`src/rtl/spi_peripheral.sv`:
```
// SPI mode-0 target: 16-bit frames write or read back the nine 8-bit PWM control registers.
// SPI pins are synchronized into clk; the addressed register changes only at the ncs-rise commit.
//
// state | meaning
// IDLE  | ncs high (or not yet armed after reset); sclk edges ignored
// SHIFT | frame in progress: sample copi on sclk rise, drive cipo on reads

module spi_peripheral #(
    parameter int SYNC_STAGES = 2,
    parameter int NUM_REGS    = 9
) (
    input  logic       clk,
    input  logic       rst_n,
    input  logic       sclk,
    input  logic       copi,
    input  logic       ncs,
    output logic       cipo,
    output logic       cipo_oe,
    output logic [7:0] reg_en_out,
    output logic [7:0] reg_en_pwm_out,
    output logic [7:0] reg_out_3_0_pwm_gen_channel,
    output logic [7:0] reg_out_7_4_pwm_gen_channel,
    output logic [7:0] reg_pwm_gen_0_ch_0_duty_cycle,
    output logic [7:0] reg_pwm_gen_0_ch_1_duty_cycle,
    output logic [7:0] reg_pwm_gen_1_ch_0_duty_cycle,
    output logic [7:0] reg_pwm_gen_1_ch_1_duty_cycle,
    output logic [7:0] reg_pwm_gen_1_0_frequency_divider,
    output logic       frame_err
);

    localparam int SW = $clog2(SYNC_STAGES + 2);

    typedef enum logic {IDLE, SHIFT} state_t;

    state_t                 state;
    logic [SYNC_STAGES-1:0] sclk_sync;
    logic [SYNC_STAGES-1:0] copi_sync;
    logic [SYNC_STAGES-1:0] ncs_sync;
    logic                   sclk_prev;
    logic                   ncs_prev;
    logic [4:0]             bit_cnt;
    logic [15:0]            shift_in;
    logic [7:0]             rd_shift;
    logic [7:0]             rd_val;
    logic [6:0]             rd_addr;
    logic [SW-1:0]          settle_cnt;
    logic                   armed;
    logic [7:0]             regs [NUM_REGS];

    logic sclk_s, copi_s, ncs_s;
    logic sclk_rise, sclk_fall, ncs_rise, ncs_fall;

    always_ff @(posedge clk or negedge rst_n) begin
        if (!rst_n) begin
            sclk_sync <= '0;
            copi_sync <= '0;
            ncs_sync  <= '1;
            sclk_prev <= 1'b0;
            ncs_prev  <= 1'b1;
        end else begin
            sclk_sync <= {sclk_sync[SYNC_STAGES-2:0], sclk};
            copi_sync <= {copi_sync[SYNC_STAGES-2:0], copi};
            ncs_sync  <= {ncs_sync[SYNC_STAGES-2:0], ncs};
            sclk_prev <= sclk_s;
            ncs_prev  <= ncs_s;
        end
    end

    assign sclk_s    = sclk_sync[SYNC_STAGES-1];
    assign copi_s    = copi_sync[SYNC_STAGES-1];
    assign ncs_s     = ncs_sync[SYNC_STAGES-1];
    assign sclk_rise = sclk_s & ~sclk_prev;
    assign sclk_fall = ~sclk_s & sclk_prev;
    assign ncs_rise  = ncs_s & ~ncs_prev;
    assign ncs_fall  = ~ncs_s & ncs_prev;

    // Address is complete on the 8th rising edge: six bits already shifted plus the live copi bit.
    assign rd_addr = {shift_in[5:0], copi_s};

    always_comb begin
        rd_val = '0;
        for (int i = 0; i < NUM_REGS; i++) begin
            if (rd_addr == 7'(i)) rd_val = regs[i];
        end
    end

    always_ff @(posedge clk or negedge rst_n) begin
        if (!rst_n) begin
            state      <= IDLE;
            bit_cnt    <= '0;
            shift_in   <= '0;
            rd_shift   <= '0;
            cipo       <= 1'b0;
            cipo_oe    <= 1'b0;
            frame_err  <= 1'b0;
            settle_cnt <= SW'(SYNC_STAGES + 1);
            armed      <= 1'b0;
            for (int i = 0; i < NUM_REGS; i++) regs[i] <= '0;
        end else begin
            frame_err <= 1'b0;
            // A fall seen while the chain still holds its reset value of 1 is not a real frame start.
            if (settle_cnt != '0) settle_cnt <= settle_cnt - SW'(1);
            else if (ncs_s)       armed      <= 1'b1;

            case (state)
                IDLE: begin
                    cipo     <= 1'b0;
                    rd_shift <= '0;
                    cipo_oe  <= 1'b0;
                    if (ncs_fall && armed) begin
                        state    <= SHIFT;
                        bit_cnt  <= '0;
                        shift_in <= '0;
                        cipo_oe  <= 1'b1;
                    end
                end
                SHIFT: begin
                    if (ncs_rise) begin
                        state    <= IDLE;
                        cipo_oe  <= 1'b0;
                        cipo     <= 1'b0;
                        rd_shift <= '0;
                        if (bit_cnt == 5'd16) begin
                            for (int i = 0; i < NUM_REGS; i++) begin
                                if (shift_in[15] && shift_in[14:8] == 7'(i)) regs[i] <= shift_in[7:0];
                            end
                        end else begin
                            frame_err <= 1'b1;
                        end
                    end else if (sclk_rise) begin
                        shift_in <= {shift_in[14:0], copi_s};
                        if (bit_cnt != 5'd17) bit_cnt <= bit_cnt + 5'd1;
                        if (bit_cnt == 5'd7 && !shift_in[6]) begin
                            rd_shift <= rd_val;
                            cipo     <= rd_val[7];
                        end
                    end else if (sclk_fall && bit_cnt >= 5'd9) begin
                        // bit7 is held until the controller samples it on the 9th rising edge
                        rd_shift <= {rd_shift[6:0], 1'b0};
                        cipo     <= rd_shift[6];
                    end
                end
                default: state <= IDLE;
            endcase
        end
    end

    // Fixed output map assumes NUM_REGS >= 9.
    assign reg_en_out                        = regs[0];
    assign reg_en_pwm_out                    = regs[1];
    assign reg_out_3_0_pwm_gen_channel       = regs[2];
    assign reg_out_7_4_pwm_gen_channel       = regs[3];
    assign reg_pwm_gen_0_ch_0_duty_cycle     = regs[4];
    assign reg_pwm_gen_0_ch_1_duty_cycle     = regs[5];
    assign reg_pwm_gen_1_ch_0_duty_cycle     = regs[6];
    assign reg_pwm_gen_1_ch_1_duty_cycle     = regs[7];
    assign reg_pwm_gen_1_0_frequency_divider = regs[8];

endmodule
```
`config.mk`:
```
export PLATFORM = asap7
export DESIGN_NAME = spi_peripheral
export DESIGN_NICKNAME = d
export VERILOG_FILES = /design/src/rtl/spi_peripheral.sv
export SDC_FILE = /design/constraint.sdc
export NUM_CORES = 1
export LEC_CHECK = 0
export BUFFER_PORTS_ARGS = -buffer_cell BUFx2_ASAP7_75t_R
export CAP_MARGIN = 0
export CORE_MARGIN = 0.5
export CORE_UTILIZATION = 27
export CORNER = BC
export DETAILED_ROUTE_END_ITERATION = 8
export GPL_TIMING_DRIVEN = 0
export SETUP_SLACK_MARGIN = 10.0
export SLEW_MARGIN = 20
export SYNTH_ARGS = -nofsm -noshare
export SYNTH_HDL_FRONTEND = slang
export SYNTH_SLANG_ARGS = --single-unit
export TNS_END_PERCENT = 50
```
`constraint.sdc`:
```
# times in ps, capacitances in fF
create_clock -name clk -period 285 [get_ports clk]
set_input_delay 42.75 -clock clk [delete_from_list [all_inputs] [get_ports clk]]
set_output_delay 42.75 -clock clk [all_outputs]
set_load 3 [all_outputs]
```
`asap7_excerpts/config.mk`:
```
# Excerpt of asap7/config.mk
# The design's config.mk overrides what is set with ?=.
export DONT_USE_CELLS          = *x1p*_ASAP7* *xp*_ASAP7*
export DONT_USE_CELLS          += SDF* ICG*
export IO_PLACER_H             ?= M4
export IO_PLACER_V             ?= M5
export PLACE_DENSITY ?= 0.60
export MIN_ROUTING_LAYER       ?= M2
export MIN_CLK_ROUTING_LAYER   ?= M4
export MAX_ROUTING_LAYER       ?= M7
```
`asap7_excerpts/tech.lef`:
```
# Excerpt of asap7/lef/asap7_tech_1x_201209.lef
LAYER M1
  TYPE ROUTING ;
  DIRECTION VERTICAL ;
  PITCH 0.036 ;
  WIDTH 0.018 ;
END M1
LAYER M2
  TYPE ROUTING ;
  DIRECTION HORIZONTAL ;
  WIDTH 0.018 ;
  PITCH 0.045 0.036 ;
END M2
LAYER M3
  TYPE ROUTING ;
  DIRECTION VERTICAL ;
  PITCH 0.036 ;
  WIDTH 0.018 ;
END M3
LAYER M4
  TYPE ROUTING ;
  DIRECTION HORIZONTAL ;
  PITCH 0.048 ;
  WIDTH 0.024 ;
END M4
LAYER M5
  TYPE ROUTING ;
  DIRECTION VERTICAL ;
  PITCH 0.048 ;
  WIDTH 0.024 ;
END M5
LAYER M6
  TYPE ROUTING ;
  DIRECTION HORIZONTAL ;
  PITCH 0.064 ;
  WIDTH 0.032 ;
END M6
LAYER M7
  TYPE ROUTING ;
  DIRECTION VERTICAL ;
  PITCH 0.064 ;
  WIDTH 0.032 ;
  TYPE ROUTING ;
  DIRECTION VERTICAL ;
END M7
# Excerpt of asap7/lef/asap7sc7p5t_28_R_1x_220121a.lef
SITE asap7sc7p5t
  CLASS CORE ;
  SIZE 0.054 BY 0.270 ;
END asap7sc7p5t
```
`asap7_excerpts/setRC.tcl`:
```
# Excerpt of asap7/setRC.tcl
# kohm/um and fF/um, for estimates until the routed wires are extracted.
set_layer_rc -layer M2 -resistance 4.62311E-02 -capacitance 1.84542E-01
set_layer_rc -layer M3 -resistance 3.63251E-02 -capacitance 1.53955E-01
set_layer_rc -layer M4 -resistance 2.03083E-02 -capacitance 1.89434E-01
set_layer_rc -layer M5 -resistance 1.93005E-02 -capacitance 1.71593E-01
set_layer_rc -layer M6 -resistance 1.18619E-02 -capacitance 1.76146E-01
set_layer_rc -layer M7 -resistance 1.25311E-02 -capacitance 1.47030E-01
set_wire_rc -signal -resistance 3.23151E-02 -capacitance 1.73323E-01
set_wire_rc -clock -resistance 5.13971E-02 -capacitance 1.44549E-01
```
`asap7_excerpts/cells.lib`:
```
/* Parts of the Liberty data used for synthesis and timing (excerpt, values as in the source). It
   holds, for a selection of cell families, the type with the most instances after synthesis (run
   1). Some cells of the worst setup path after synthesis (run 1) are included. Some of that path's
   arcs have their delay table, with only the index points near the path's slews and loads. All
   files have the units and conditions of the first. Other cells, attributes and tables are omitted.
   */
/* asap7/lib/NLDM/asap7sc7p5t_INVBUF_RVT_FF_nldm_220122.lib.gz */
library (asap7sc7p5t_INVBUF_RVT_FF_nldm_211120) {
  delay_model : table_lookup;
  capacitive_load_unit (1,ff);
  leakage_power_unit : "1pW";
  time_unit : "1ps";
  voltage_unit : "1V";
  input_threshold_pct_fall : 50;
  input_threshold_pct_rise : 50;
  nom_temperature : 0;
  nom_voltage : 0.77;
  output_threshold_pct_fall : 50;
  output_threshold_pct_rise : 50;
  slew_lower_threshold_pct_fall : 10;
  slew_lower_threshold_pct_rise : 10;
  slew_upper_threshold_pct_fall : 90;
  slew_upper_threshold_pct_rise : 90;
  operating_conditions (PVT_0P77V_0C) {
    process : 1;
    temperature : 0;
    voltage : 0.77;
  }
  lu_table_template (delay_template_7x7_x1) {
    variable_1 : input_net_transition;
    variable_2 : total_output_net_capacitance;
  }
  cell (BUFx3_ASAP7_75t_R) {
    area : 0.08748;
    pin (Y) {
      direction : output;
      function : "A";
      max_capacitance : 92.16;
      timing () {
        related_pin : "A";
        timing_sense : positive_unate;
        timing_type : combinational;
        cell_rise (delay_template_7x7_x1) {
          index_1 ("5, 10, 20");
          index_2 ("5.76, 11.52, 23.04");
          values ( \
            "16.1685, 21.4832, 31.7658", \
            "17.6644, 22.9715, 33.2555", \
            "20.3944, 25.6585, 35.9459" \
          );
        }
      }
    }
    pin (A) {
      direction : input;
      capacitance : 0.693513;
      rise_capacitance : 0.693366;
      fall_capacitance : 0.693513;
    }
  }
  cell (INVx1_ASAP7_75t_R) {
    area : 0.04374;
    leakage_power () {
      value : 32.6162;
    }
    pin (Y) {
      direction : output;
      function : "!A";
      max_capacitance : 46.08;
      timing () {
        related_pin : "A";
        timing_sense : negative_unate;
        timing_type : combinational;
        cell_rise (delay_template_7x7_x1) {
          index_1 ("20, 40");
          index_2 ("0.72, 1.44, 2.88, 5.76");
          values ( \
            "8.68634, 11.5546, 16.0743, 23.6779", \
            "11.5826, 15.3862, 21.4407, 30.6086" \
          );
        }
      }
    }
    pin (A) {
      direction : input;
      capacitance : 0.683716;
      rise_capacitance : 0.683678;
      fall_capacitance : 0.683716;
    }
  }
}
/* asap7/lib/NLDM/asap7sc7p5t_OA_RVT_FF_nldm_211120.lib.gz */
library (asap7sc7p5t_OA_RVT_FF_nldm_211120) {
  lu_table_template (delay_template_7x7_x1) {
    variable_1 : input_net_transition;
    variable_2 : total_output_net_capacitance;
  }
  cell (OA21x2_ASAP7_75t_R) {
    area : 0.10206;
    pin (Y) {
      direction : output;
      function : "(A1 * B) + (A2 * B)";
      max_capacitance : 92.16;
      timing () {
        related_pin : "A2";
        timing_sense : positive_unate;
        timing_type : combinational;
        cell_rise (delay_template_7x7_x1) {
          index_1 ("10, 20");
          index_2 ("1.44, 2.88");
          values ( \
            "16.5926, 19.1316", \
            "19.3188, 21.8512" \
          );
        }
      }
    }
    pin (A1) {
      direction : input;
      capacitance : 0.618357;
      rise_capacitance : 0.61012;
      fall_capacitance : 0.618357;
    }
    pin (A2) {
      direction : input;
      capacitance : 0.64849;
      rise_capacitance : 0.64849;
      fall_capacitance : 0.648421;
    }
    pin (B) {
      direction : input;
      capacitance : 0.636321;
      rise_capacitance : 0.636321;
      fall_capacitance : 0.629252;
    }
  }
}
/* asap7/lib/NLDM/asap7sc7p5t_SIMPLE_RVT_FF_nldm_211120.lib.gz */
library (asap7sc7p5t_SIMPLE_RVT_FF_nldm_250407) {
  lu_table_template (delay_template_7x7) {
    variable_1 : input_net_transition;
    variable_2 : total_output_net_capacitance;
  }
  cell (AND4x1_ASAP7_75t_R) {
    area : 0.10206;
    pin (Y) {
      direction : output;
      function : "(A * B * C * D)";
      max_capacitance : 46.08;
      timing () {
        related_pin : "D";
        timing_sense : positive_unate;
        timing_type : combinational;
        cell_rise (delay_template_7x7) {
          index_1 ("5, 10, 20");
          index_2 ("2.88, 5.76");
          values ( \
            "29.2699, 37.665", \
            "29.858, 38.2563", \
            "30.894, 39.2961" \
          );
        }
      }
    }
    pin (A) {
      direction : input;
      capacitance : 0.65759;
      rise_capacitance : 0.656388;
      fall_capacitance : 0.65759;
    }
    pin (B) {
      direction : input;
      capacitance : 0.613859;
      rise_capacitance : 0.613859;
      fall_capacitance : 0.603316;
    }
    pin (C) {
      direction : input;
      capacitance : 0.612111;
      rise_capacitance : 0.612111;
      fall_capacitance : 0.600632;
    }
    pin (D) {
      direction : input;
      capacitance : 0.630056;
      rise_capacitance : 0.630056;
      fall_capacitance : 0.617848;
    }
  }
  cell (AND4x2_ASAP7_75t_R) {
    area : 0.11664;
    pin (Y) {
      direction : output;
      function : "(A * B * C * D)";
      max_capacitance : 92.16;
      timing () {
        related_pin : "D";
        timing_sense : positive_unate;
        timing_type : combinational;
        cell_rise (delay_template_7x7) {
          index_1 ("20, 40");
          index_2 ("2.88, 5.76");
          values ( \
            "31.232, 36.5554", \
            "32.9151, 38.2894" \
          );
        }
      }
    }
    pin (A) {
      direction : input;
      capacitance : 0.656848;
      rise_capacitance : 0.655768;
      fall_capacitance : 0.656848;
    }
    pin (B) {
      direction : input;
      capacitance : 0.613642;
      rise_capacitance : 0.613642;
      fall_capacitance : 0.602716;
    }
    pin (C) {
      direction : input;
      capacitance : 0.611367;
      rise_capacitance : 0.611367;
      fall_capacitance : 0.600087;
    }
    pin (D) {
      direction : input;
      capacitance : 0.629098;
      rise_capacitance : 0.629098;
      fall_capacitance : 0.616871;
    }
  }
  cell (NAND2x1_ASAP7_75t_R) {
    area : 0.08748;
    cell_leakage_power : 73.0228;
    leakage_power () {
      value : 73.0228;
    }
    pin (Y) {
      direction : output;
      function : "(!A) + (!B)";
      max_capacitance : 46.08;
    }
    pin (A) {
      direction : input;
      capacitance : 1.07898;
      rise_capacitance : 1.07898;
      fall_capacitance : 1.04531;
    }
    pin (B) {
      direction : input;
      capacitance : 1.08055;
      rise_capacitance : 1.07894;
      fall_capacitance : 1.08055;
    }
  }
}
/* asap7/lib/NLDM/asap7sc7p5t_SEQ_RVT_FF_nldm_220123.lib */
library (asap7sc7p5t_SEQ_RVT_FF_nldm_220123) {
  lu_table_template (delay_template_7x7) {
    variable_1 : input_net_transition;
    variable_2 : total_output_net_capacitance;
  }
  cell (DFFASRHQNx1_ASAP7_75t_R) {
    area : 0.37908;
    leakage_power () {
      value : 190.671;
    }
    pin (QN) {
      direction : output;
      function : "IQN";
      max_capacitance : 46.08;
      timing () {
        related_pin : "CLK";
        timing_sense : non_unate;
        timing_type : rising_edge;
        cell_fall (delay_template_7x7) {
          index_1 ("5, 10");
          index_2 ("0.72, 1.44, 2.88, 5.76");
          values ( \
            "36.5224, 40.4407, 46.7566, 56.3899", \
            "38.0546, 41.9779, 48.2945, 57.9249" \
          );
        }
      }
    }
    pin (CLK) {
      direction : input;
      capacitance : 0.503152;
      rise_capacitance : 0.503152;
      fall_capacitance : 0.502958;
    }
    pin (D) {
      direction : input;
      capacitance : 0.623429;
      rise_capacitance : 0.623429;
      fall_capacitance : 0.620511;
    }
    pin (RESETN) {
      direction : input;
      capacitance : 0.802909;
      rise_capacitance : 0.802909;
      fall_capacitance : 0.800303;
    }
    pin (SETN) {
      direction : input;
      capacitance : 1.16446;
      rise_capacitance : 1.16211;
      fall_capacitance : 1.16446;
    }
    ff (IQN,IQNN) {
      clear : "!SETN";
      clocked_on : "CLK";
      next_state : "!D";
      preset : "!RESETN";
    }
  }
}
```
## After elaboration in Yosys (flattened, before gate mapping)

Cells that the tools add are included.

| cells by class | value |
|---|---|
| $add $sub $neg | 2 |
| multiply operators | 0 |
| div/mod/pow operators | 0 |
| $lt $le $gt $ge | 1 |
| equality and inequality tests | 26 |
| shift operators | 0 |
| muxes and demuxes | 36 |
| bitwise gates (word level) | 10 |
| reductions and logical operators | 29 |

Operators with widths:

| kind | count |
|---|---|
| two-way mux 8 bit | 9 |
| == test 7 x 3 -> 1 bit (second input constant) | 8 |
| two-way mux 16 bit | 3 |
| AND reduction 4 bit | 10 |
| one-hot mux 16 bit (2 select lines) | 1 |
| == test 7 x 2 -> 1 bit (second input constant) | 4 |
| two-way mux 7 bit | 4 |
| two-way mux 5 bit | 4 |
| == test 7 x 1 -> 1 bit (second input constant) | 2 |
| == test 7 x 4 -> 1 bit (second input constant) | 2 |
| zero test 7 bit | 2 |
| one-hot mux 7 bit (2 select lines) | 1 |
| logical AND 1 bit | 12 |
| two-way mux 1 bit | 10 |
| one-hot mux 5 bit (2 select lines) | 1 |
| inequality test 2 x 1 -> 1 bit (second input constant) | 3 |
| NOT 1 bit | 6 |
| one-hot mux 1 bit (2 select lines) | 3 |
| adder 5 x 1 -> 5 bit (second input constant) | 1 |
| == test 5 x 3 -> 1 bit (second input constant) | 1 |
| == test 5 bit (second input constant) | 1 |
| >= comparator 5 x 4 -> 1 bit (second input constant) | 1 |
| inequality test 5 bit (second input constant) | 1 |
| bitwise AND 1 bit | 4 |
| other kinds (8) | 10 |

| word-level totals | value |
|---|---|
| bits in registers | 115 |
| latch bits | 0 |
| memory bits (writable) | 0 |
| memory bits (read-only) | 0 |
| output and inout bits | 75 |
| word-level logic and storage cells | 127 |
| memories kept | 0 |

## Logic depth before layout (Yosys ltp)

Gate-level depths: netlist (run 1).

| depth | value |
|---|---|
| depth in word-level cells | 14 |
| depth in mapped cells | 8 |
| depth with buffers taken out | 6 |

## Worst setup path after synthesis (run 1)

OpenSTA, ideal clock, no wires.

| timing path | value |
|---|---|
| path kind | flip-flop to flip-flop |
| from | reg bit_cnt[4] |
| to | reg regs, in the netlist reg_pwm_gen_0_ch_0_duty_cycle[0] |
| setup time | 14.7 ps |
| arrival | 201.7 ps |
| required time | 270.3 ps |
| setup slack | 68.6 ps |
| stages on the path, launching flop included | 8 |
| buffers on the path | 2 |
| period minus slack after synthesis | 216.4 ps |
| cell sequence | DFFASRHQNx1 -> INVx1 -> AND4x1 -> AND4x2 -> AND3x1 -> BUFx3 -> BUFx3 -> OA21x2 |

| between the ends | value |
|---|---|
| longest elaborated chain between the ends | 2 |

RTL lines:

| what | RTL line | text |
|---|---|---|
| from (decl) | 41 | `logic [4:0] bit_cnt;` |
| from (signal assigned) | 132 | `if (bit_cnt != 5'd17) bit_cnt <= bit_cnt + 5'd1;` |
| == test 5 bit | 123 | `if (bit_cnt == 5'd16) begin` |
| AND reduction 4 bit (no source line) | - |  |
| to (signal, indexed assignment) | 125 | `if (shift_in[15] && shift_in[14:8] == 7'(i)) regs[i] <= shift_in[7:0];` |
| to (decl) | 48 | `logic [7:0] regs [NUM_REGS];` |

No other way between the ends.
A chain may end at the register's enable or synchronous reset.

## Worst setup path after layout (run 1)

| timing path | value |
|---|---|
| from | reg bit_cnt[4] |
| to | reg regs, in the netlist reg_pwm_gen_0_ch_0_duty_cycle[4] |

Same word-level chain as after synthesis.

## Cells and area after synthesis (run 1), for the excerpt's cell types

Cells by type:

| cell | count | total area (um^2) |
|---|---|---|
| DFFASRHQNx1 | 115 | 43.594 |
| NAND2x1 | 101 | 8.835 |
| INVx1 | 100 | 4.374 |
| OA21x2 | 94 | 9.594 |
| BUFx3 | 19 | 1.662 |
| AND4x1 | 12 | 1.225 |
| AND4x2 | 2 | 0.233 |
| types not in the excerpt (27) | 173 | 17.831 |
| total | 616 | 87.349 |

## Cell delays on the worst setup path before layout (run 1)

OpenSTA, ideal clock, no wires.

| launch | value |
|---|---|
| path kind | flip-flop to flip-flop |
| clock arrival at the launching flip-flop | 0.0 ps |

Arc by arc:

| cell | arc | edge in and out | slew at the input (ps) | load (fF) | arc delay (ps) |
|---|---|---|---|---|---|
| DFFASRHQNx1 | CLK -> QN | rise -> fall | 0.0 | 2.63 | 44.1 |
| INVx1 | A -> Y | fall -> rise | 25.5 | 2.27 | 15.4 |
| AND4x1 | D -> Y | rise -> rise | 19.5 | 3.51 | 32.7 |
| AND4x2 | D -> Y | rise -> rise | 27.1 | 3.54 | 33.1 |
| AND3x1 | B -> Y | rise -> rise | 18.8 | 0.69 | 19.3 |
| BUFx3 | A -> Y | rise -> rise | 9.2 | 7.17 | 18.7 |
| BUFx3 | A -> Y | rise -> rise | 17.4 | 7.35 | 21.1 |
| OA21x2 | A2 -> Y | rise -> rise | 17.9 | 0.62 | 17.3 |

| end of the path | value |
|---|---|
| arrival | 201.7 ps |
| required time | 270.3 ps |
| setup slack | 68.6 ps |

==> results of run 1 <==
[sequential cells by signal, indices dropped and copies added (netlist names), 5 cells and up]
signal / cells
reg_en_pwm_out: 8
shift_in: 16
rd_shift: 7
reg_pwm_gen_1_ch_1_duty_cycle: 8
reg_en_out: 8
reg_pwm_gen_1_ch_0_duty_cycle: 8
reg_pwm_gen_0_ch_1_duty_cycle: 8
reg_pwm_gen_1_0_frequency_divider: 8
reg_out_7_4_pwm_gen_channel: 8
bit_cnt: 5
reg_out_3_0_pwm_gen_channel: 8
reg_pwm_gen_0_ch_0_duty_cycle: 8
[power groups by stage]
stage	Sequential, mW	Clock, mW	Combinational (mW)
floorplan	0.400	0	0.239
global placement	0.403	0	0.294
detailed placement	0.403	0	0.300
CTS	0.395	0.729	0.304
global route	0.395	0.751	0.318
finish	0.395	0.722	0.304
[worst paths after layout]
| path | cells past startpoint | to | from | slack [ps] |
|---|---|---|---|---|
| max | 7 | reg_pwm_gen_0_ch_0_duty_cycle[4]$_DFFE_PN0P_ | bit_cnt[4]$_DFFE_PN0P_ | 44 |
| min | 3 | sclk_sync[0]$_DFF_PN0_ | sclk | 3 |
| max reg2reg | 7 | reg_pwm_gen_0_ch_0_duty_cycle[4]$_DFFE_PN0P_ | bit_cnt[4]$_DFFE_PN0P_ | 44 |
| min reg2reg | 1 | ncs_sync[1]$_DFF_PN1_ | ncs_sync[0]$_DFF_PN1_ | 31 |
| max in group asynchronous | 5 | reg_en_pwm_out[7]$_DFFE_PN0P_ | rst_n | 212 |
| min in group asynchronous | 4 | ncs_sync[0]$_DFF_PN1_ | rst_n | 8 |
[timing repair]
action                    CTS  global route
gates resized for setup     0             0
hold buffers               10             0
hold endpoints to repair   41             0
[routing by layer]
metal / up-vias / GRT usage / part of all wire
M1: 2354 / - / -
M4: 59 / 0.02515 / 0.093
M6: 0 / 0 / 0
M2: 3565 / 0.1774 / 0.41
M3: 373 / 0.1378 / 0.47
M5: 0 / 0.02089 / 0.029
M7: - / 0 / 0
[logic make-up after synthesis]
family                 synth area share
other                         0.0005008
buffers and inverters            0.1002
AND/OR/NAND/NOR                  0.1923
XOR/XNOR                       0.002003
AO/OA/AOI/OAI                    0.2060
flip-flops                       0.4991
[worst register-to-register path, delay by kind of cell (launching register included)]
family	cells	stage delay, ps
and+or+nand+nor	3	95
DFF	1	49
buffers and inverters	3	62
AOI/OAI and AO/OA	1	19
[cells in the mapped netlist, types with 2 or more instances]
cell           n  area (um2)
AO32x1        16       1.866
OR4x1          3      0.3062
AOI21x1        9       1.050
OA21x2        94       9.594
INVx1        100       4.374
DFFASRHQNx1  115       43.59
OA211x2        3      0.3499
BUFx3         19       1.662
BUFx4f         2      0.2333
AND2x2         4      0.3499
OAI21x1       20       2.333
OR3x1         24       2.100
NOR2x1         4      0.3499
AO22x1         2      0.2624
OR2x2          5      0.4374
AO21x2         4      0.4082
AO221x1        7       1.021
BUFx2         19       1.385
BUFx6f         6      0.8748
AND3x1        23       2.012
AND4x1        12       1.225
AO21x1        11      0.9623
AND4x2         2      0.2333
AND5x1         2      0.2333
NAND2x1      101       8.835
[layout make-up]
cell class	count	area share
Clock buffer	20	0.03685
Tie cell	115	0.04623
Sequential cell	115	0.4007
Buffer	46	0.03819
Inverter	103	0.04221
Timing Repair Buffer	92	0.06861
Multi-Input combinational cell	351	0.3214
Tap cell	132	0.03538
Clock inverter	12	0.01045
==> run metrics, run 1 <==
final hold vios 0; maxcap violations 0; share of post-route cells with drive strength above 1 0.3372; GR Util All Layers 0.07333; Pre-Repair DR Iteration Count 4; cell-internal power 911.6 uW; CP Capture Type register; Post-CTS Setup Bufs 0; slew margin rel. 0.7514; final wirelength 2096 um; Slew Viols, Final 0; Via density 6.441; CP max stage delay 49 ps; f_max 4157 MHz; Pwr Total 1.421 mW; # IOs 80; worst hold margin 2.959 ps; final setup fails 0; worst vdd ir 4407 uV; RSZ-0062 raised after global routing no; Synth Instances 616; Worst-Margin Slew 79.55 ps; final worst slack 44.43 ps; Main synth FF type DFFASRHQNx1; M2 Wirelength 855 um; status completed; cell mode on critical path BUFx3; M4 routed WL 194 um; syn avg cell area 0.1418 um2; CORE AREA 319.5 um2; Setup Total Neg Slack 0 ps; DR WL M3 985 um; CP bufs+invs 3; number of global-route vias before repair 5765; register area 43.59 um2; min Tclk post-route 240.6 ps; clk buf depth 2; CTS buffer count 17; CP startpoint kind register; synthesis-to-finish area growth 24.55%; Final period util 0.8441; fin util 0.3405; CTS tree done; CP Cell Sequence INVx1 > AND4x1 > AND4x2 > AND3x1 > BUFx3 > BUFx3 > OA21x2; DRC violations left 0; Final Instance Area 108.8 um2; GRT overflow 0; number of DRC markers in iteration 0 165; Arrival @ worst endpoint 287 ps; Sink Count 115; Logic pwr share 0.214; floorplan row count 66; Setup WS pre-CTS 47.32 ps; CP Max Fanout 10; cell area after synthesis 87.35 um2; count of cell types in the netlist 34; multi-input combinational cell area 34.96 um2; PwrDens 13060 nW/um2; clock-pin slew on the worst setup and hold paths 11 ps; Routed Antenna Nets 0; Die Width 18.99 um; Worst-Skew Late Latency 64 ps; Clock Skews 5.695 ps; clock share of power 0.508; clock root buffer BUFx4; Port Buffer Count 79; critical path's top delay family simple AND/OR/NAND/NOR gates; final layout net count 846; switching portion of total power 0.3583; commonest cells after routing, fill and taps aside DFFASRHQNx1 (115), TIEHIx1 (115), BUFx2 (107); total die area 360.5 um2; Yosys warnings 1; fill count 1537; power share of the sequential group 0.278; largest net degree at the start of global routing 44; Slowest-stage cell, CP DFFASRHQNx1; Crit Path Class register to register; Psw 509.0 uW; Die Y 18.99 um; WL per Instance 2.126 um; FF+latch count, synth 115; global-route wire length before repair 3244 um; Initial Utilization 0.2734; Placed Area 102.9 um2; dpl hpwl 1538 um; CTS H-Tree Depth 4; fraction of registers with async set/reset 1.000; number of standard cells in the final layout excluding fillers 986; Pleak 61.61 nW; Crit path required time 332 ps; placed cells 944; via count 6351; post-synthesis sequential area ratio 0.4991; # diodes 0; Final Wtd Congestion 0.5290; hold crit path type input port to register
Note: power is estimated with default switching activity, not from simulation.
==> run 2: changes to the inputs <==
==> constraint.sdc (replaced) <==
# times in ps, capacitances in fF
create_clock -name clk -period 190 [get_ports clk]
set_input_delay 28.5 -clock clk [delete_from_list [all_inputs] [get_ports clk]]
set_output_delay 28.5 -clock clk [all_outputs]
set_load 3 [all_outputs]
==> run 2 against run 1 <==
The run now ends with setup timing unresolved. Power grew 58%. Fmax grew 11%. Global-route usage grew 0.19 points. Combinational power grew 72%. Flip-flop and latch count is the same. Utilization grew 2.8 points. Design area grew 8.1%. Sequential power grew 49%.
==> run metrics, run 2 (synthesis gave the netlist of run 1 again) <==
final layout net count 904; Placed Area 104.1 um2; dpl hpwl 1553 um; # diodes 0; Worst-Skew Late Latency 65 ps; largest net degree at the start of global routing 48; status finished, violations left; CP Cell Sequence NOR3x2 > AND5x1 > AO32x1 > OA211x2 > BUFx6f > AND4x1 > OR2x2; final worst slack -26.22 ps; global-route wire length before repair 3326 um; number of global-route vias before repair 5999; Final Wtd Congestion 0.5622; DR WL M3 1097 um; Clock Skews 5.492 ps; Worst-Margin Slew 101.6 ps; CORE AREA 319.5 um2; f_max 4625 MHz; Sink Count 115; Pre-Repair DR Iteration Count 3; M2 Wirelength 938 um; CTS buffer count 17; Logic pwr share 0.233; Psw 752.8 uW; Setup WS pre-CTS -40.25 ps; PwrDens 19140 nW/um2; number of DRC markers in iteration 0 200; fill count 1579; WL per Instance 2.143 um; FF-to-FF setup slack -26 ps; CP max stage delay 56 ps; cells on worst reg2reg path 7; RSZ-0062 raised after global routing yes; min-delay src ncs; clock-pin slew on the worst setup and hold paths 11 ps; Largest register FFs 16; cell-internal power 1.498 mW; Reg with most FFs shift_in; hold crit path type input port to register; CTS tree done; M4 routed WL 152 um; power share of the sequential group 0.262; Slowest-stage cell, CP DFFASRHQNx1; synthesis-to-finish area growth 34.62%; CTS H-Tree Depth 4; CP startpoint kind register; clk buf depth 2; worst hold margin 0.1637 ps; Die Y 18.99 um; clock share of power 0.505; Cells on Worst Hold Path 4; Pleak 73.46 nW; Via density 6.530; final hold vios 0; switching portion of total power 0.3345; Final period util 1.138; worst vdd ir 6936 uV; Routed Antenna Nets 0; # IOs 80; Slew Viols, Final 0; total die area 360.5 um2; DRC violations left 0; Worst Hold Path EP ncs_sync[0]$_DFF_PN1_; Reg-to-Reg Start bit_cnt[2]$_DFFE_PN0P_; placed cells 943; Port Buffer Count 79; reg-to-reg endpoint rd_shift[6]$_DFFE_PN0P_; share of post-route cells with drive strength above 1 0.3904; final setup fails 99; failing checks setup timing; Final Instance Area 117.6 um2; GR Util All Layers 0.07520; GRT overflow 0; floorplan row count 66; number of standard cells in the final layout excluding fillers 1044; Crit Path Class register to register; final wirelength 2237 um; Crit path required time 237 ps; slew margin rel. 0.6824; via count 6817; fin util 0.3681; CP Capture Type register; Initial Utilization 0.2734; min Tclk post-route 216.2 ps; maxcap violations 0; commonest cells after routing, fill and taps aside DFFASRHQNx1 (115), TIEHIx1 (115), BUFx2 (109); Arrival @ worst endpoint 263 ps; CP Max Fanout 5; clock root buffer BUFx4; Die Width 18.99 um
run 2: through the flow:
| step | total power [mW] | TNS (ps) |
|---|---|---|
| after floorplan | 0.9599 | -1494 |
| after global placement | 1.043 | -3156 |
| after detailed placement | 1.050 | -3005 |
| after CTS | 2.237 | -1491 |
| after global routing | 2.309 | -1979 |
| final | 2.250 | -1567 |
run 2: worst max path at each step:
stage                           start                             to  slack [ps]  cells after the start
2_1_floorplan  bit_cnt[0]$_DFFE_PN0P_        rd_shift[2]$_DFFE_PN0P_         -21                      8
6_report       bit_cnt[2]$_DFFE_PN0P_        rd_shift[6]$_DFFE_PN0P_         -26                      7
5_1_grt        bit_cnt[2]$_DFFE_PN0P_        rd_shift[6]$_DFFE_PN0P_         -29                      7
3_3_place_gp                    rst_n      settle_cnt[0]$_DFFE_PN1P_         -52                      1
4_1_cts        bit_cnt[2]$_DFFE_PN0P_        rd_shift[6]$_DFFE_PN0P_         -24                      7
3_5_place_dp   bit_cnt[4]$_DFFE_PN0P_  reg_en_pwm_out[0]$_DFFE_PN0P_         -40                      7
run 2: per-layer routing:
layer | share of wire | global-route usage
M6 | 0 | 0
M3 | 0.49 | 0.1477
M7 | 0 | 0
M2 | 0.42 | 0.1845
M5 | 0.022 | 0.01528
M4 | 0.068 | 0.02094
run 2: area by class of cell:
| class | instances | area, um2 | area share |
|---|---|---|---|
| Clock buffer | 23 | 4.651 | 0.03955 |
| Inverter | 103 | 4.607 | 0.03918 |
| Timing Repair Buffer | 150 | 13.41 | 0.1141 |
| Buffer | 46 | 6.226 | 0.05294 |
| Tap cell | 132 | 3.849 | 0.03273 |
| Clock inverter | 9 | 0.7727 | 0.006572 |
| Multi-Input combinational cell | 351 | 35.44 | 0.3014 |
| Sequential cell | 115 | 43.59 | 0.3707 |
| Tie cell | 115 | 5.030 | 0.04278 |
run 2: critical path, delay by kind of cell, from the launching register on:
kind,cells,cell delay [ps]
compound gates,2,50
buf+inv,1,17
flops,1,56
simple gates,4,75
run 2: timing repair:
action                     4_1_cts  5_1_grt
pin swaps                       35       15
hold buffers                    12        2
hold endpoints to repair        31        2
setup endpoints to repair      101      101
gates cloned                     6        4
resized for setup               34       16
setup buffers                   28       17
run 2: power groups by stage:
stage	Combinational, mW	Clock, mW	Sequential, mW
final	0.524	1.14	0.590
after global routing	0.545	1.17	0.592
after CTS	0.505	1.14	0.590
after detailed placement	0.446	0	0.604
after global placement	0.439	0	0.604
after floorplan	0.359	0	0.600
==> run 3: changes to the inputs <==
--- a/config.mk
+++ b/config.mk
@@ -5,12 +5,13 @@
 export SDC_FILE = /design/constraint.sdc
 export NUM_CORES = 1
 export LEC_CHECK = 0
-export BUFFER_PORTS_ARGS = -buffer_cell BUFx2_ASAP7_75t_R
 export CAP_MARGIN = 0
 export CORE_MARGIN = 0.5
 export CORE_UTILIZATION = 27
 export CORNER = BC
+export CTS_BUF_LIST = BUFx4_ASAP7_75t_R BUFx8_ASAP7_75t_R BUFx16f_ASAP7_75t_R
 export DETAILED_ROUTE_END_ITERATION = 8
+export DONT_BUFFER_PORTS = 1
 export GPL_TIMING_DRIVEN = 0
 export SETUP_SLACK_MARGIN = 10.0
 export SLEW_MARGIN = 20
==> run 3 against run 2 <==
The run ends with hold timing, setup timing unresolved. Wire length is 0.31% lower. Utilization is 1.7 points lower. Power is 11% higher. Setup slack worse by 0.078 ps. Cell count is 8.2% lower. Critical path depth is 1 higher. Fmax hardly changed. Critical endpoint unchanged. First-iteration DRC count is 10% higher. Non-clock buffer count is 86 lower.
==> run metrics, run 3 (synthesis gave the netlist of run 1 again) <==
status finished, violations left; failing checks hold timing, setup timing; clock root buffer BUFx4; f_max 4623 MHz; # IOs 80; commonest cells after routing, fill and taps aside DFFASRHQNx1 (115), TIEHIx1 (115), NAND2x1 (100); final worst slack -26.30 ps; Via density 6.767; Port Buffer Count 0; Die Width 18.99 um; final hold vios 8; CP Max Fanout 6; Die Y 18.99 um; Largest register FFs 16; Setup crit start bit_cnt[1]$_DFFE_PN0P_; WL per Instance 2.328 um; register area 43.59 um2; multi-input combinational cell area 35.65 um2; RSZ-0062 raised after global routing yes; clock share of power 0.555; Logic pwr share 0.210; final wirelength 2230 um; Reg with most FFs shift_in; worst vdd ir 10170 uV; GR Util All Layers 0.07520; Initial Utilization 0.2734; DRC violations left 0; power share of the sequential group 0.235; final setup fails 101; GRT overflow 0; Arrival @ worst endpoint 278 ps; fill count 1534; final layout net count 818; Pre-Repair DR Iteration Count 5; Worst-Margin Slew 255.8 ps; Psw 841.7 uW; Sink Count 115; Routed Antenna Nets 0; largest net degree at the start of global routing 116; CORE AREA 319.5 um2; share of post-route cells with drive strength above 1 0.3305; PwrDens 22160 nW/um2; CP Capture Type register; worst hold margin -7.831 ps; Crit path required time 251 ps; floorplan row count 66; Final period util 1.138; reg-to-reg endpoint rd_shift[6]$_DFFE_PN0P_; Pleak 68.44 nW; Critical Path Sink rd_shift[6]$_DFFE_PN0P_; Worst-Skew Late Latency 79 ps; Crit Path Class register to register; CTS tree done; clock-pin slew on the worst setup and hold paths 10 ps; Final Wtd Congestion 0.5695; Slew Viols, Final 0; FF-to-FF setup slack -26 ps; CTS buffer count 17; min Tclk post-route 216.3 ps; number of global-route vias before repair 5649; number of DRC markers in iteration 0 220; Setup Total Neg Slack -1888 ps; cell-internal power 1.646 mW; synthesis-to-finish area growth 28.51%; # diodes 0; clk buf depth 2; global-route wire length before repair 3288 um; Reg-to-Reg Start bit_cnt[1]$_DFFE_PN0P_; via count 6483; maxcap violations 0; slew margin rel. 0.2007; hold crit path type input port to async pin; CTS H-Tree Depth 4; total die area 360.5 um2; Clock Skews 6.076 ps; switching portion of total power 0.3384; CP startpoint kind register; dpl hpwl 1529 um; cells on worst reg2reg path 8
==> run 3: changes by cell type in the layout (fill, tap and decap cells not counted), moves of 5 or more <==
cell,previous run,this run
INVx2,2,7
BUFx2,109,37
BUFx6f,36,31
BUFx16f,2,16
BUFx3,37,25
BUFx10,16,0
==> run 3: worst min path at each step <==
stage,cells after the start,slack (ps),to,from
2_1_floorplan,0,3,ncs_prev$_DFF_PN1_,rst_n
3_3_place_gp,0,19,copi_sync[0]$_DFF_PN0_,copi
3_5_place_dp,0,19,copi_sync[0]$_DFF_PN0_,copi
4_1_cts,4,6,sclk_sync[0]$_DFF_PN0_,rst_n
5_1_grt,4,6,sclk_sync[0]$_DFF_PN0_,rst_n
6_report,4,-8,bit_cnt[4]$_DFFE_PN0P_,rst_n
==> run 3: final cells by class <==
class | instances | area share
Buffer | 46 | 0.05598
Clock inverter | 15 | 0.01143
Multi-Input combinational cell | 351 | 0.3176
Sequential cell | 115 | 0.3884
Inverter | 103 | 0.04143
Tie cell | 115 | 0.04481
Timing Repair Buffer | 64 | 0.05949
Clock buffer | 17 | 0.04663
Tap cell | 132 | 0.03429
==> run 3: layer usage <==
| layer | GRT usage | wire length (um) | part of all wire |
|---|---|---|---|
| M2 | 0.1807 | 894 | 0.40 |
| M3 | 0.1483 | 1073 | 0.48 |
| M4 | 0.02633 | 219 | 0.098 |
| M5 | 0.01292 | 43 | 0.019 |
| M6 | 0 | 0 | 0 |
| M7 | 0 | 0 | 0 |
==> run 3: stage by stage <==
| step | total power, mW | instance area, um2 | setup WS, ps | utilization | instances |
|---|---|---|---|---|---|
| after floorplan | 0.9599 | 93.82 | -21.17 | - | 730 |
| after global placement | 1.021 | 97.67 | -40.28 | 0.3057 | 862 |
| after detailed placement | 1.022 | 97.67 | -41.50 | 0.3057 | 862 |
| after CTS | 2.486 | 111.1 | -25.03 | 0.3477 | 950 |
| after global routing | 2.553 | 112.3 | -30.14 | 0.3514 | 958 |
| final | 2.487 | 112.3 | -26.30 | 0.3514 | 958 |
==> run 3: power by group through the flow <==
stage | clock network, mW | logic (mW) | registers, mW
3_3_place_gp | 0 | 0.417 | 0.604
2_1_floorplan | 0 | 0.359 | 0.600
5_1_grt | 1.43 | 0.542 | 0.586
3_5_place_dp | 0 | 0.417 | 0.604
4_1_cts | 1.39 | 0.509 | 0.585
6_report | 1.38 | 0.521 | 0.585
==> run 3: critical path: stages, from the launching register on <==
cell and delay (ps):
DFFASRHQNx1 42, BUFx6f 18, NOR3x2 10, AND5x1 26
AO32x1 23, OA211x2 28, BUFx6f 17, AND4x1 20
OR2x2 14
==> run 3: repair_timing <==
action	in CTS	in global routing
setup buffers	28	6
endpoints found under the hold margin	118	0
pin swaps	30	10
hold buffers	22	0
gates cloned	6	2
endpoints found under the setup margin	101	104
